<file path="src/rtl/pwm_pkg.sv">
// Shared types for the brake-lamp / motor PWM drive: duty word and ramp FSM states.
package pwm_pkg;

    localparam int PWM_WIDTH = 10;

    typedef logic [PWM_WIDTH-1:0] duty_t;

    localparam duty_t DUTY_FULL = '1;

    typedef enum logic [1:0] {
        IDLE = 2'd0,
        RAMP = 2'd1,
        HOLD = 2'd2
    } pwm_state_t;

endpackage

</file>
<file path="src/rtl/pwm_prescaler.sv">
// Tick generator: one-clock tick every PRESCALE+1 clocks, held at zero while cleared.
module pwm_prescaler
    import pwm_pkg::*;
#(
    parameter int PRESCALE = 49
) (
    input  logic CLOCK_50,
    input  logic reset,
    input  logic clear,
    output logic tick
);

    localparam int CW = (PRESCALE > 0) ? $clog2(PRESCALE + 1) : 1;
    localparam logic [CW-1:0] LAST = CW'(PRESCALE);

    logic [CW-1:0] count_q;
    logic [CW-1:0] count_d;

    always_comb begin
        count_d = count_q + 1'b1;
        if (clear || (count_q == LAST)) begin
            count_d = '0;
        end
    end

    // With PRESCALE=0 the count sits at LAST permanently, so gating on clear keeps IDLE tick-free.
    assign tick = !clear && (count_q == LAST);

    always_ff @(posedge CLOCK_50 or posedge reset) begin
        if (reset) begin
            count_q <= '0;
        end else begin
            count_q <= count_d;
        end
    end

endmodule

</file>
<file path="src/rtl/pwm_ramp_generator.sv">
// Glitch-free PWM drive with period-boundary duty updates and an optional per-period ramp limit.
module pwm_ramp_generator
    import pwm_pkg::*;
#(
    parameter int WIDTH     = PWM_WIDTH,
    parameter int PRESCALE  = 49,
    parameter int OFFSET    = 0,
    parameter int RAMP_STEP = 8
) (
    input  logic             CLOCK_50,
    input  logic             reset,
    input  logic             enable,
    input  logic [WIDTH-1:0] PWMinput,
    output logic             PWMout,
    output logic             periodStart,
    output logic [WIDTH-1:0] dutyActive,
    output logic             atTarget
);

    localparam logic [WIDTH-1:0] CNT_MAX  = '1;
    localparam logic [WIDTH-1:0] CNT_INIT = WIDTH'(OFFSET);
    localparam logic [WIDTH:0]   STEP_X   = (WIDTH + 1)'(RAMP_STEP);
    localparam logic [WIDTH-1:0] STEP_W   = WIDTH'(RAMP_STEP);

    // Moves cur toward tgt by at most RAMP_STEP; the add/subtract only happens when the
    // gap exceeds the step, so it can never wrap past zero or full scale.
    function automatic logic [WIDTH-1:0] ramp_toward(input logic [WIDTH-1:0] cur,
                                                     input logic [WIDTH-1:0] tgt);
        logic [WIDTH:0] diff;
        ramp_toward = tgt;
        diff        = '0;
        if (RAMP_STEP != 0) begin
            if (tgt > cur) begin
                diff = {1'b0, tgt} - {1'b0, cur};
                if (diff > STEP_X) begin
                    ramp_toward = cur + STEP_W;
                end
            end else begin
                diff = {1'b0, cur} - {1'b0, tgt};
                if (diff > STEP_X) begin
                    ramp_toward = cur - STEP_W;
                end
            end
        end
    endfunction

    pwm_state_t       state_q, state_d;
    logic [WIDTH-1:0] cnt_q, cnt_d;
    logic [WIDTH-1:0] duty_q, duty_d;
    logic [WIDTH-1:0] target_q, target_d;
    logic             pwm_q, pwm_d;
    logic             period_start_q, period_start_d;
    logic             at_target_q, at_target_d;

    logic             presc_clear;
    logic             tick;
    logic             boundary;
    logic [WIDTH-1:0] next_duty;

    assign presc_clear = (state_q == IDLE) || !enable;

    pwm_prescaler #(
        .PRESCALE (PRESCALE)
    ) u_prescaler (
        .CLOCK_50 (CLOCK_50),
        .reset    (reset),
        .clear    (presc_clear),
        .tick     (tick)
    );

    assign boundary  = tick && (cnt_q == CNT_MAX);
    assign next_duty = ramp_toward(duty_q, target_q);

    always_comb begin
        state_d        = state_q;
        cnt_d          = cnt_q;
        duty_d         = duty_q;
        pwm_d          = 1'b0;
        period_start_d = 1'b0;
        at_target_d    = (duty_q == target_q);
        target_d       = PWMinput;

        if (!enable) begin
            state_d = IDLE;
            cnt_d   = CNT_INIT;
            duty_d  = '0;
        end else begin
            unique case (state_q)
                IDLE: begin
                    state_d = RAMP;
                    cnt_d   = CNT_INIT;
                    duty_d  = '0;
                end
                RAMP, HOLD: begin
                    pwm_d = (duty_q == CNT_MAX) || (cnt_q < duty_q);
                    if (tick) begin
                        cnt_d = cnt_q + 1'b1;
                    end
                    // target_q is the pre-edge value here, so a same-cycle input change waits a period.
                    if (boundary) begin
                        duty_d         = next_duty;
                        period_start_d = 1'b1;
                        state_d        = (next_duty == target_q) ? HOLD : RAMP;
                    end
                end
                default: begin
                    state_d = IDLE;
                    cnt_d   = CNT_INIT;
                    duty_d  = '0;
                end
            endcase
        end
    end

    always_ff @(posedge CLOCK_50 or posedge reset) begin
        if (reset) begin
            state_q        <= IDLE;
            cnt_q          <= CNT_INIT;
            duty_q         <= '0;
            target_q       <= '0;
            pwm_q          <= 1'b0;
            period_start_q <= 1'b0;
            at_target_q    <= 1'b0;
        end else begin
            state_q        <= state_d;
            cnt_q          <= cnt_d;
            duty_q         <= duty_d;
            target_q       <= target_d;
            pwm_q          <= pwm_d;
            period_start_q <= period_start_d;
            at_target_q    <= at_target_d;
        end
    end

    assign PWMout      = pwm_q;
    assign periodStart = period_start_q;
    assign dutyActive  = duty_q;
    assign atTarget    = at_target_q;

endmodule
</file>
<file path="config.mk">
export PLATFORM = ihp-sg13g2
export DESIGN_NAME = pwm_ramp_generator
export DESIGN_NICKNAME = d
export VERILOG_FILES = /design/src/rtl/pwm_pkg.sv /design/src/rtl/pwm_prescaler.sv /design/src/rtl/pwm_ramp_generator.sv
export SDC_FILE = /design/constraint.sdc
export NUM_CORES = 1
export LEC_CHECK = 0
export ABC_CLOCK_PERIOD_IN_PS = 2210
export BUFFER_PORTS_ARGS = -buffer_cell sg13g2_buf_2
export CAP_MARGIN = 5
export CORE_MARGIN = 35
export CORE_UTILIZATION = 46
export DETAILED_ROUTE_END_ITERATION = 12
export REMOVE_ABC_BUFFERS = 1
export SLEW_MARGIN = 15
export SYNTH_ARGS = -nofsm -noshare
export SYNTH_HDL_FRONTEND = slang
export SYNTH_SLANG_ARGS = --single-unit
</file>
<file path="constraint.sdc">
create_clock -name CLOCK_50 -period 2.21 [get_ports CLOCK_50]
set_input_delay 0.3315 -clock CLOCK_50 [delete_from_list [all_inputs] [get_ports CLOCK_50]]
set_output_delay 0.3315 -clock CLOCK_50 [all_outputs]
set_load 0.1 [all_outputs]
</file>
-- Yosys cells after proc, flatten, opt, wreduce, memory -nomap -nowiden
Cells that the tools add are included.
- register bits after elaboration: 41
- output and inout port bits: 13
- add/sub/neg operators: 6
- magnitude comparators: 4
- eq/ne operators: 9
- mux-type cells: 19
- reduce and logical (&&, ||, !) cells: 9
- operators by type and width (operator ; count):
    $mux W10 ; 9
    $gt A11 B4 Y1 const B ; 2
    $sub A10 B10 Y11 ; 2
    $eq A10 B10 Y1 ; 2
    $eq A10 B10 Y1 const B ; 2
    $add A10 B1 Y10 const B ; 1
    $add A10 B4 Y10 const B ; 1
    $gt A10 B10 Y1 ; 1
    $lt A10 B10 Y1 ; 1
    $sub A10 B4 Y10 const B ; 1
    $add A6 B1 Y6 const B ; 1
    $eq A6 B6 Y1 const B ; 1
    $mux W2 ; 3
    $mux W6 ; 1
    $ne A3 B3 Y1 const B ; 2
    $mux W1 ; 5
    $pmux W2 S2 ; 1
    $logic_or A1 B1 Y1 ; 3
    $eq A2 B1 Y1 const B ; 1
    $eq A2 B2 Y1 const B ; 1
    $logic_and A1 B1 Y1 ; 2
    $logic_not A1 Y1 ; 2
    $logic_not A2 Y1 ; 1
    $reduce_or A2 Y1 ; 1

-- Logic depth before layout (Yosys ltp)
Gate-level depths: netlist of run 1.
- word-level depth: 9
- depth in mapped cells: 14
- gate-level depth less buffers: 10

-- Hierarchy
From an unflattened synthesis of run 1, not the netlist that was laid out.
- cell total of the unflattened synthesis: 452
- area, all modules: 5990.7 um2
- by module, submodules not included (module ; instances ; cells an instance ; area each (um2) ; sequential area each (um2)):
    pwm_ramp_generator ; 1 ; 424 ; 5470.0 ; 1714.6
    pwm_prescaler ; 1 ; 28 ; 520.7 ; 293.9

-- Least setup slack after synthesis of run 1
No wires, ideal clock.
- kind: reg-to-reg
- start: reg duty_q[7] (netlist: dutyActive[7])
- end: reg state_q[1]
- library setup time: 138 ps
- data arrival time: 2128 ps
- path slack: -56 ps
- cell stages (with the launch flop): 12
- period minus slack after synthesis: 2266 ps
- cells stage by stage: dfrbpq_1 buf_8 xnor2_1 nand4_1 a21oi_1 nand4_1 mux2_1 nor4_2 a21oi_1 a221oi_1 o21ai_1 a221oi_1
- longest elaborated chain between the ends: 9
- elaborated cells between the ends (all ways): 15
- RTL lines (what ; line ; source):
    from (decl) ; pwm_ramp_generator.sv:49 ; logic [WIDTH-1:0] duty_q, duty_d;
    from (signal assigned) ; pwm_ramp_generator.sv:127 ; duty_q <= duty_d;
    $sub A10 B10 Y11 (on tied branches) ; pwm_ramp_generator.sv:39, pwm_ramp_generator.sv:34 ;
    $gt A11 B4 Y1 (on tied branches) ; pwm_ramp_generator.sv:40, pwm_ramp_generator.sv:35 ;
    $mux W10 (on tied branches) ; pwm_ramp_generator.sv:40, pwm_ramp_generator.sv:35 ;
    $mux W10 * ; pwm_ramp_generator.sv:33 ; if (tgt > cur) begin
    $eq A10 B10 Y1 * ; pwm_ramp_generator.sv:103 ; state_d = (next_duty == target_q) ? HOLD : RAMP;
    $mux W2 * ; pwm_ramp_generator.sv:103 ;
    $mux W2 * ; pwm_ramp_generator.sv:100 ; if (boundary) begin
    $pmux W2 S2 * ; pwm_ramp_generator.sv:88 ; unique case (state_q)
    $mux W2 * ; pwm_ramp_generator.sv:83 ; if (!enable) begin
    to (signal assigned) ; pwm_ramp_generator.sv:125 ; state_q <= state_d;
    to (decl) ; pwm_ramp_generator.sv:47 ; pwm_state_t state_q, state_d;
Mark *: on every way between the ends. The rest lies on a longest branch, timed or not. The select of a mux whose other input is x is not followed.
A chain may end at the register's enable or synchronous reset.

-- Final worst setup path of run 1
- start: reg target_q[6]
- end: reg duty_q[2] (netlist: dutyActive[2])
- longest elaborated chain between the ends: 7
- elaborated cells between the ends (all ways): 11
- RTL lines (what ; line ; source):
    from (decl) ; pwm_ramp_generator.sv:50 ; logic [WIDTH-1:0] target_q, target_d;
    from (signal assigned) ; pwm_ramp_generator.sv:128 ; target_q <= target_d;
    $sub A10 B10 Y11 (on tied branches) ; pwm_ramp_generator.sv:39, pwm_ramp_generator.sv:34 ;
    $gt A11 B4 Y1 (on tied branches) ; pwm_ramp_generator.sv:40, pwm_ramp_generator.sv:35 ;
    $mux W10 (on tied branches) ; pwm_ramp_generator.sv:40, pwm_ramp_generator.sv:35 ;
    $mux W10 * ; pwm_ramp_generator.sv:33 ;
    $mux W10 * ; pwm_ramp_generator.sv:100 ;
    $mux W10 * ; pwm_ramp_generator.sv:88 ;
    $mux W10 * ; pwm_ramp_generator.sv:83 ;
Marks and branches as above.

==> metrics.yaml, run 1 <==
first_pass_iters: 5
wl_mm: 14.7
final_critical_path_setup_slack_ns: 0.107
rrSetupSlack_ns: 0.11
yosysSeqAreaShare_pct: 31.7
reg2regPathDepth: 10
setup_viol: 0
cts_sinks: 41
hold_path_depth: 1
grt.total_usage_pct: 5.41
clock.fmax_mhz: 475
area_growth_pct: 10.8
initial_core_util_pct: 47.7
core_area_sq_um: 13300
cp_max_fo: 7
detail-route-antenna-nets: 0
ir_drop_mv: 4.66
antenna_found_initial: 0
final_cell_area_sq_um: 7020
cpMostUsedCell: "a21oi_1"
status: "finished clean"
drv_fanout: 0
fp.dieH_um: 187
clockBufferDepth: 2
hold_buffers: 0
port_buffers: 25
synth.yosys.warnings: 1
boundaryPins: 26
grt.overflow.total: 0
final_common_cell: "buf_1"
cts_tree: "done"
vias: 3812
crit_slowest_cell: "dfrbpq_1"
fin_skew_ns: 0.00859
root_buffer: "buf_4"
n_tap_cell: 0
clock_latency_ns: 0.24
die_w_um: 187
num-nets-final: 576
route.detailed.drc: 0
hpwl_mm: 11.6
crit_required_ns: 2.32
ys.flop_type: "dfrbpq_1"
grt_pass1_wl_mm: 22.9
rr_endpoint: "dutyActive[2]"
syn_area_sq_um: 6330
synthTopCellsByArea: "dfrbpq_1 32%, o21ai_1 6.4%, nand2_1 6.2%"
min_period_ns: 2.10
drv_slew: 0
crit_chain: "nand2b_1 > a21oi_2 > a221oi_1 > a21oi_1 > or4_1 > nor4_2 > nand3_1 > and2_1 > o21ai_1 > a21oi_1"
dieArea_sq_um: 35100
synthCells: 491
fin_crit_sh_pct: 95.2
slew_headroom_pct: 85.7
hold_end: "target_q[2]"
layout_common_cells: "67 x buf_1, 54 x nand2_1, 45 x nor2_1, 45 x o21ai_1, 37 x dfrbpq_1"
first_iter_violations: 241
synth.distinct_cells: 32
ys_ff_latch: 41
cp.depth: 10
fin_setup_tns_ns: 0
arrival_ns: 2.22
placed_area_sq_um: 6670
wl_per_cell_um: 26.0
gp_congestion: 0.495
cts_buffers: 9
dp_slack_ns: 0.0160
start_kind: "flop"
min_path_type: "input pin to flop"
hold_start: "PWMinput[2]"
grt_pass1_vias: 3648
cp-end-kind: "flop"
vias_per_cell: 6.71
worst-setup-path-type: "flop to flop"
drive_above_1_share_pct: 10.2
antenna_cells: 0
powerDensity_nw_per_um2: 212
power_leakage_nw: 420
path_clk_slew_ns: 0.05
avgSynthCellArea_sq_um: 12.9
final-hold-violation-count: 0
htree_levels: 3
maxCapViolations: 0
tightest_slew_ns: 0.358
rr_startpoint: "target_q[6]"
rows: 30
crit_buf_inv: 0
yosysTopAreaCell: "dfrbpq_1"
worst_path_largest_cell_delay_ns: 0.27
yosysTopAreaCellShare_pct: 31.7
cp_top_family: "simple AND/OR/NAND/NOR gates"
grt_max_degree: 9
-- layout make-up --
type	count	area [sq um]
clock inverters	7	38.1
fillers	788	6270
flip-flops and latches	41	2020
repair buffers	100	786
inverters	21	114
clock buffers	9	131
multi-input cells	390	3930
-- kinds of logic after synthesis --
group           after synthesis  share of synthesized area (%)
compound gates              113                           19.0
xor+xnor                     33                           7.56
buf+inv                      60                           6.96
flops                        41                           31.7
mux                           5                           1.43
simple gates                239                           33.3
-- worst reg2reg max path: cells and delay by family (launching register included) --
family	cells	stage delay, ns
simple gates	5	0.96
flops	1	0.27
compound gates	5	0.75
-- worst max path at each step --
stage                  startpoint             to  slack [ns]
finish                target_q[6]  dutyActive[2]        0.11
global route          target_q[0]  dutyActive[2]       -0.03
CTS                   target_q[4]     state_q[0]        0.02
detailed placement    target_q[4]     state_q[1]        0.02
global placement    dutyActive[3]     state_q[1]        0.06
floorplan           dutyActive[5]  dutyActive[3]       -0.25
-- sequential cells by signal, indices dropped and copies added, names as in the netlist --
signal               flops
cnt_q                   10
dutyActive              10
target_q                10
u_prescaler.count_q      6
state_q                  2
PWMout                   1
atTarget                 1
periodStart              1
-- timing repair --
action / CTS / global route
setup buffers: 0 / 15
setup endpoints to repair: 0 / 12
endpoints found under the hold margin: 0 / 0
resized for setup: 0 / 14
-- layer usage --
layer	share of wire [%]	wire length [um]	up-vias	GRT usage [%]
Metal5	0.014	2	-	0
Metal4	5.0	744	2	0.0122
Metal3	49	7240	161	9.65
Metal2	46	6750	1761	12.2
Metal1	-	-	1888	-
-- cell usage after synthesis (2+ instances only) --
cell type and instances:
a21o_1 9, a21oi_1 25, a221oi_1 23, a22oi_1 10, and2_1 9, and3_1 4, and4_1 5, buf_1 31
buf_2 6, buf_8 2, dfrbpq_1 41, inv_1 21, mux2_1 5, nand2_1 54, nand2b_1 22, nand3_1 27
nand3b_1 5, nand4_1 4, nor2_1 47, nor2b_1 20, nor3_1 19, nor4_1 7, o21ai_1 45, or2_1 8
or4_1 4, xnor2_1 23, xor2_1 10
-- power by group --
part | internal (W) | switching [W]
registers | 0.00101 | 0.0000124
clock network | 0.000159 | 0.000186
logic | 0.0000500 | 0.0000736
total | 0.00121 | 0.000272
-- through the flow --
step / cells / utilization, % / hold WS [ns] / power [W]
floorplan: 452 / - / 0.290 / 0.00110
global placement: 537 / 50.2 / 0.317 / 0.00115
detailed placement: 537 / 50.2 / 0.316 / 0.00115
CTS: 553 / 51.5 / 0.162 / 0.00149
global route: 568 / 52.8 / 0.137 / 0.00154
finish: 568 / 52.8 / 0.176 / 0.00149
Note: power is estimated with default switching activity, not from simulation.
==> run 2: changes to the inputs <==
Settings changed: CORE_UTILIZATION 46 to 48, PLACE_DENSITY_LB_ADDON from default to 0.2.
==> metrics.yaml, run 2 (synthesized netlist as in run 1, its figures left out) <==
first_iter_violations: 176  # -27%
crit_required_ns: 2.32  # about the same
cp_max_fo: 7  # unchanged
reg2regPathDepth: 11  # +1
first_pass_iters: 4  # -1
status: "finished clean"
path_clk_slew_ns: 0.05  # about the same
final-hold-violation-count: 0  # unchanged
fin_skew_ns: 0.00523  # -0.00335 ns
antenna_cells: 0  # unchanged
drv_slew: 0  # unchanged
fin_setup_tns_ns: 0  # unchanged
dieArea_sq_um: 34200  # -2.6%
final_common_cell: "buf_1"
crit_chain: "nor2b_1 > o21ai_1 > and2_1 > a221oi_1 > mux2_1 > nor4_2 > a21oi_1 > buf_1 > a221oi_1 > a21oi_1 > o21ai_1"
port_buffers: 25  # unchanged
hold_path_depth: 1  # unchanged
ir_drop_mv: 4.02  # -14%
vias: 3723  # -2.3%
arrival_ns: 2.23  # about the same
min_period_ns: 2.12  # +0.0150 ns
slew_headroom_pct: 82.2  # -3.5 points
cts_sinks: 41  # unchanged
wl_mm: 14.6  # -0.84%
crit_start: "dutyActive[5]"
drive_above_1_share_pct: 9.68  # -0.53 points
vias_per_cell: 6.67  # -0.58%
cp_top_family: "compound AO/OA/AOI/OAI gates"
grt_pass1_wl_mm: 22.7  # -0.91%
die_w_um: 185  # -1.3%
detail-route-antenna-nets: 0  # unchanged
num-nets-final: 566  # -1.7%
boundaryPins: 26  # unchanged
placed_cells: 533  # -0.74%
cts_tree: "done"
route.detailed.drc: 0  # unchanged
layout.cells.non_filler: 558  # -1.8%
start_kind: "flop"
root_buffer: "buf_4"
clock.fmax_mhz: 472  # -0.71%
wl_per_cell_um: 26.2  # +0.94%
grt_max_degree: 9  # unchanged
hpwl_mm: 11.8  # +2.0%
power_leakage_nw: 375  # -11%
area_growth_pct: 9.34
rr_startpoint: "dutyActive[5]"
cp.depth: 11  # +1
rows: 29  # -3.3%
tightest_slew_ns: 0.446  # +0.0873 ns
htree_levels: 3  # unchanged
layout_common_cells: "57 x buf_1, 54 x nand2_1, 46 x nor2_1, 45 x o21ai_1, 40 x dfrbpq_1"
setup_viol: 0  # unchanged
crit_buf_inv: 1  # +1
fp.dieH_um: 185  # -1.3%
gp_congestion: 0.495  # unchanged
powerDensity_nw_per_um2: 213  # +0.65%
grt_pass1_vias: 3607  # -1.1%
grt.overflow.total: 0  # unchanged
hold_start: "PWMinput[9]"
cts_buffers: 9  # unchanged
crit_slowest_cell: "dfrbpq_1"
cp-end-kind: "flop"
worst-setup-path-type: "flop to flop"
min_path_type: "input pin to flop"
n_tap_cell: 0  # unchanged
drv_fanout: 0  # unchanged
grt.total_usage_pct: 5.71  # +0.30 points
worst_path_largest_cell_delay_ns: 0.27  # about the same
fin_crit_sh_pct: 95.9  # +0.68 points
core_area_sq_um: 12600  # -5.3%
clock_latency_ns: 0.24  # about the same
maxCapViolations: 0  # unchanged
initial_core_util_pct: 50.4  # +2.7 points
antenna_found_initial: 0  # unchanged
clockBufferDepth: 2  # unchanged
run 2: cell types whose count changed in the layout (fill, tap and decap cells not counted), sizes merged:
| cell | previous run | this run |
|---|---|---|
| buf | 109 | 99 |
run 2: final cells by class:
class,instances,area [sq um]
fill,756,5650
multi-input combinational,390,3920
sequential,41,2010
timing repair buffer,90,713
clock buffer,9,131
inverter,21,114
clock inverter,7,38.1
run 2: metrics by stage:
| stage | hold slack (ns) | total power (W) | setup WS, ns | util (%) | area, sq um |
|---|---|---|---|---|---|
| floorplan | 0.290 | 0.00110 | -0.253 | - | 6010 |
| global placement | 0.315 | 0.00114 | 0.0327 | 52.8 | 6640 |
| detailed placement | 0.311 | 0.00115 | -0.0604 | 52.8 | 6640 |
| CTS | 0.167 | 0.00148 | 0.0426 | 54.3 | 6830 |
| global route | 0.150 | 0.00153 | -0.00990 | 55.1 | 6930 |
| finish | 0.175 | 0.00148 | 0.0916 | 55.1 | 6930 |
run 2: final timing paths:
kind	endpoint	slack [ns]
max	dutyActive[6]	0.09
min	target_q[9]	0.18
max reg2reg	dutyActive[6]	0.09
min reg2reg	dutyActive[0]	0.32
max in group asynchronous	u_prescaler.count_q[2]	1.25
min in group asynchronous	PWMout	0.41
run 2: what timing repair did:
item,CTS,global route
setup buffers,1,8
setup endpoints to repair,3,12
pin swaps,1,10
resized for setup,1,11
cloned,0,0
hold buffers,0,0
run 2: report_power, final:
part / internal, W / switching (W)
Combinational: 0.0000489 / 0.0000729
Sequential: 0.00101 / 0.0000124
Clock: 0.000159 / 0.000179
run 2: metal layers:
layer | wire length (um) | global-route usage [%] | part of all wire (%) | up-vias
Metal5 | 0 | 0 | 0 | -
Metal4 | 1070 | 0.387 | 7.3 | 0
Metal3 | 5980 | 8.46 | 41 | 152
Metal2 | 7570 | 14.7 | 52 | 1705
Metal1 | - | - | - | 1866
==> run 3: changes to the inputs <==
Settings changed: RECOVER_POWER from default to 50.
==> metrics.yaml, run 3 (synthesized netlist as in run 1, its figures left out) <==
switching_share_pct: 17.9  # +0.034 points
fp.dieH_um: 185  # unchanged
first_iter_violations: 177  # +0.57%
initial_core_util_pct: 50.4  # unchanged
clockBufferDepth: 2  # unchanged
p_clk_share_pct: 22.9  # about the same
status: "finished clean"
grt_pass1_wl_mm: 22.7  # unchanged
fin_skew_ns: 0.00483  # -0.000399 ns
wl_per_cell_um: 26.1  # -0.28%
fin_crit_sh_pct: 96.1  # +0.29 points
fin_setup_tns_ns: 0  # unchanged
cp_max_fo: 7  # unchanged
seqPwrFrac_pct: 68.8  # about the same
path_clk_slew_ns: 0.05  # about the same
first_pass_iters: 4  # unchanged
n_tap_cell: 0  # unchanged
dieArea_sq_um: 34200  # unchanged
grt_pass1_vias: 3607  # unchanged
tightest_slew_ns: 0.449  # +0.00335 ns
cts_sinks: 41  # unchanged
multi_input_area_sq_um: 3920  # unchanged
maxCapViolations: 0  # unchanged
rows: 29  # unchanged
internal_power_w: 0.00121  # about the same
setup_viol: 0  # unchanged
htree_levels: 3  # unchanged
final-hold-violation-count: 0  # unchanged
port_buffers: 25  # unchanged
grt.overflow.total: 0  # unchanged
worst_path_largest_cell_delay_ns: 0.27  # about the same
ir_drop_mv: 4.02  # about the same
detail-route-antenna-nets: 0  # unchanged
clock_latency_ns: 0.24  # about the same
min_period_ns: 2.12  # +0.00639 ns
final_common_cell: "buf_1"
powerDensity_nw_per_um2: 214  # +0.12%
min_path_type: "input pin to flop"
grt.total_usage_pct: 5.71  # unchanged
route.detailed.drc: 0  # unchanged
p_comb_share_pct: 8.2  # about the same
wl_mm: 14.6  # -0.28%
drive_above_1_share_pct: 9.14  # -0.54 points
cts_buffers: 9  # unchanged
crit_chain: "nor2b_1 > o21ai_1 > and2_1 > a221oi_1 > mux2_1 > nor4_2 > a21oi_1 > buf_1 > a221oi_1 > a21oi_1 > o21ai_1"
grt_max_degree: 9  # unchanged
vias: 3731  # +0.21%
hpwl_mm: 11.8  # unchanged
clock.fmax_mhz: 471  # -0.30%
ff_latch_area_sq_um: 2010  # unchanged
layout_common_cells: "60 x buf_1, 54 x nand2_1, 46 x nor2_1, 45 x o21ai_1, 40 x dfrbpq_1"
power_leakage_nw: 375  # about the same
total_power_w: 0.00148  # about the same
antenna_found_initial: 0  # unchanged
wl_metal2_mm: 7.54  # -0.44%
postLayoutCoreUtil_pct: 55.0  # about the same
slew_headroom_pct: 82.1  # -0.13 points
worst-setup-path-type: "flop to flop"
crit_required_ns: 2.32  # about the same
cp-end-kind: "flop"
cts_tree: "done"
drv_slew: 0  # unchanged
power.switching_w: 0.000265  # +0.23%
gp_congestion: 0.495  # unchanged
start_kind: "flop"
boundaryPins: 26  # unchanged
antenna_cells: 0  # unchanged
fill_cells: 756  # unchanged
num-nets-final: 566  # unchanged
core_area_sq_um: 12600  # unchanged
metal3_length_mm: 5.95  # -0.57%
vias_per_cell: 6.69  # +0.21%
dr_wl_metal4_mm: 1.09  # +2.3%
drv_fanout: 0  # unchanged
crit_slowest_cell: "dfrbpq_1"
root_buffer: "buf_4"
arrival_ns: 2.23  # about the same
area_growth_pct: 9.25  # about the same
die_w_um: 185  # unchanged
-- run 3: cell type report --
class / count / area share [%]
clock inverter: 7 / 0.551
multi-input combinational: 390 / 56.6
timing repair buffer: 90 / 10.2
inverter: 21 / 1.65
sequential: 41 / 29.1
clock buffer: 9 / 1.89
-- run 3: worst max-delay path, delay by kind of cell (launching register included) --
kind,cells,cell delay (ns)
flops,1,0.27
compound gates,6,0.83
mux,1,0.22
simple gates,3,0.55
buf+inv,1,0.12
-- run 3: routing by layer --
layer,vias up,share of wire [%],global-route usage (%)
Metal5,-,0,0
Metal4,0,7.5,0.387
Metal3,161,41,8.46
Metal2,1704,52,14.7
Metal1,1866,-,-
-- run 3: stage by stage --
step	hold slack, ns	area, sq um	std cells	worst slack, ns
2_1_floorplan	0.290	6010	452	-0.253
3_3_place_gp	0.315	6640	533	0.0327
3_5_place_dp	0.311	6640	533	-0.0604
4_1_cts	0.167	6830	550	0.0426
5_1_grt	0.150	6920	558	-0.00990
6_report	0.175	6920	558	0.0852
-- run 3: repair_timing --
| item | CTS | global route |
|---|---|---|
| setup endpoints to repair | 3 | 12 |
| pin swaps | 1 | 10 |
| hold buffers | 0 | 0 |
| resized for setup | 1 | 11 |
| setup buffers | 1 | 8 |
-- run 3: worst paths after layout --
check | depth (start not counted) | slack [ns] | from | to
setup reg to reg | 11 | 0.09 | dutyActive[5] | dutyActive[6]
hold reg to reg | 2 | 0.32 | target_q[0] | dutyActive[0]
max in group asynchronous | 4 | 1.25 | reset | u_prescaler.count_q[2]
min in group asynchronous | 2 | 0.41 | reset | PWMout
hold / removal | 1 | 0.17 | PWMinput[9] | target_q[9]
setup / recovery | 11 | 0.09 | dutyActive[5] | dutyActive[6]
-- run 3: power groups by stage --
stage                     combinational, W  sequential, W  clock, W
after floorplan                  0.0000747        0.00103         0
after global placement            0.000115        0.00103         0
after detailed placement          0.000117        0.00103         0
after CTS                         0.000118        0.00102  0.000349
after global routing              0.000133        0.00102  0.000382
final                             0.000122        0.00102  0.000339
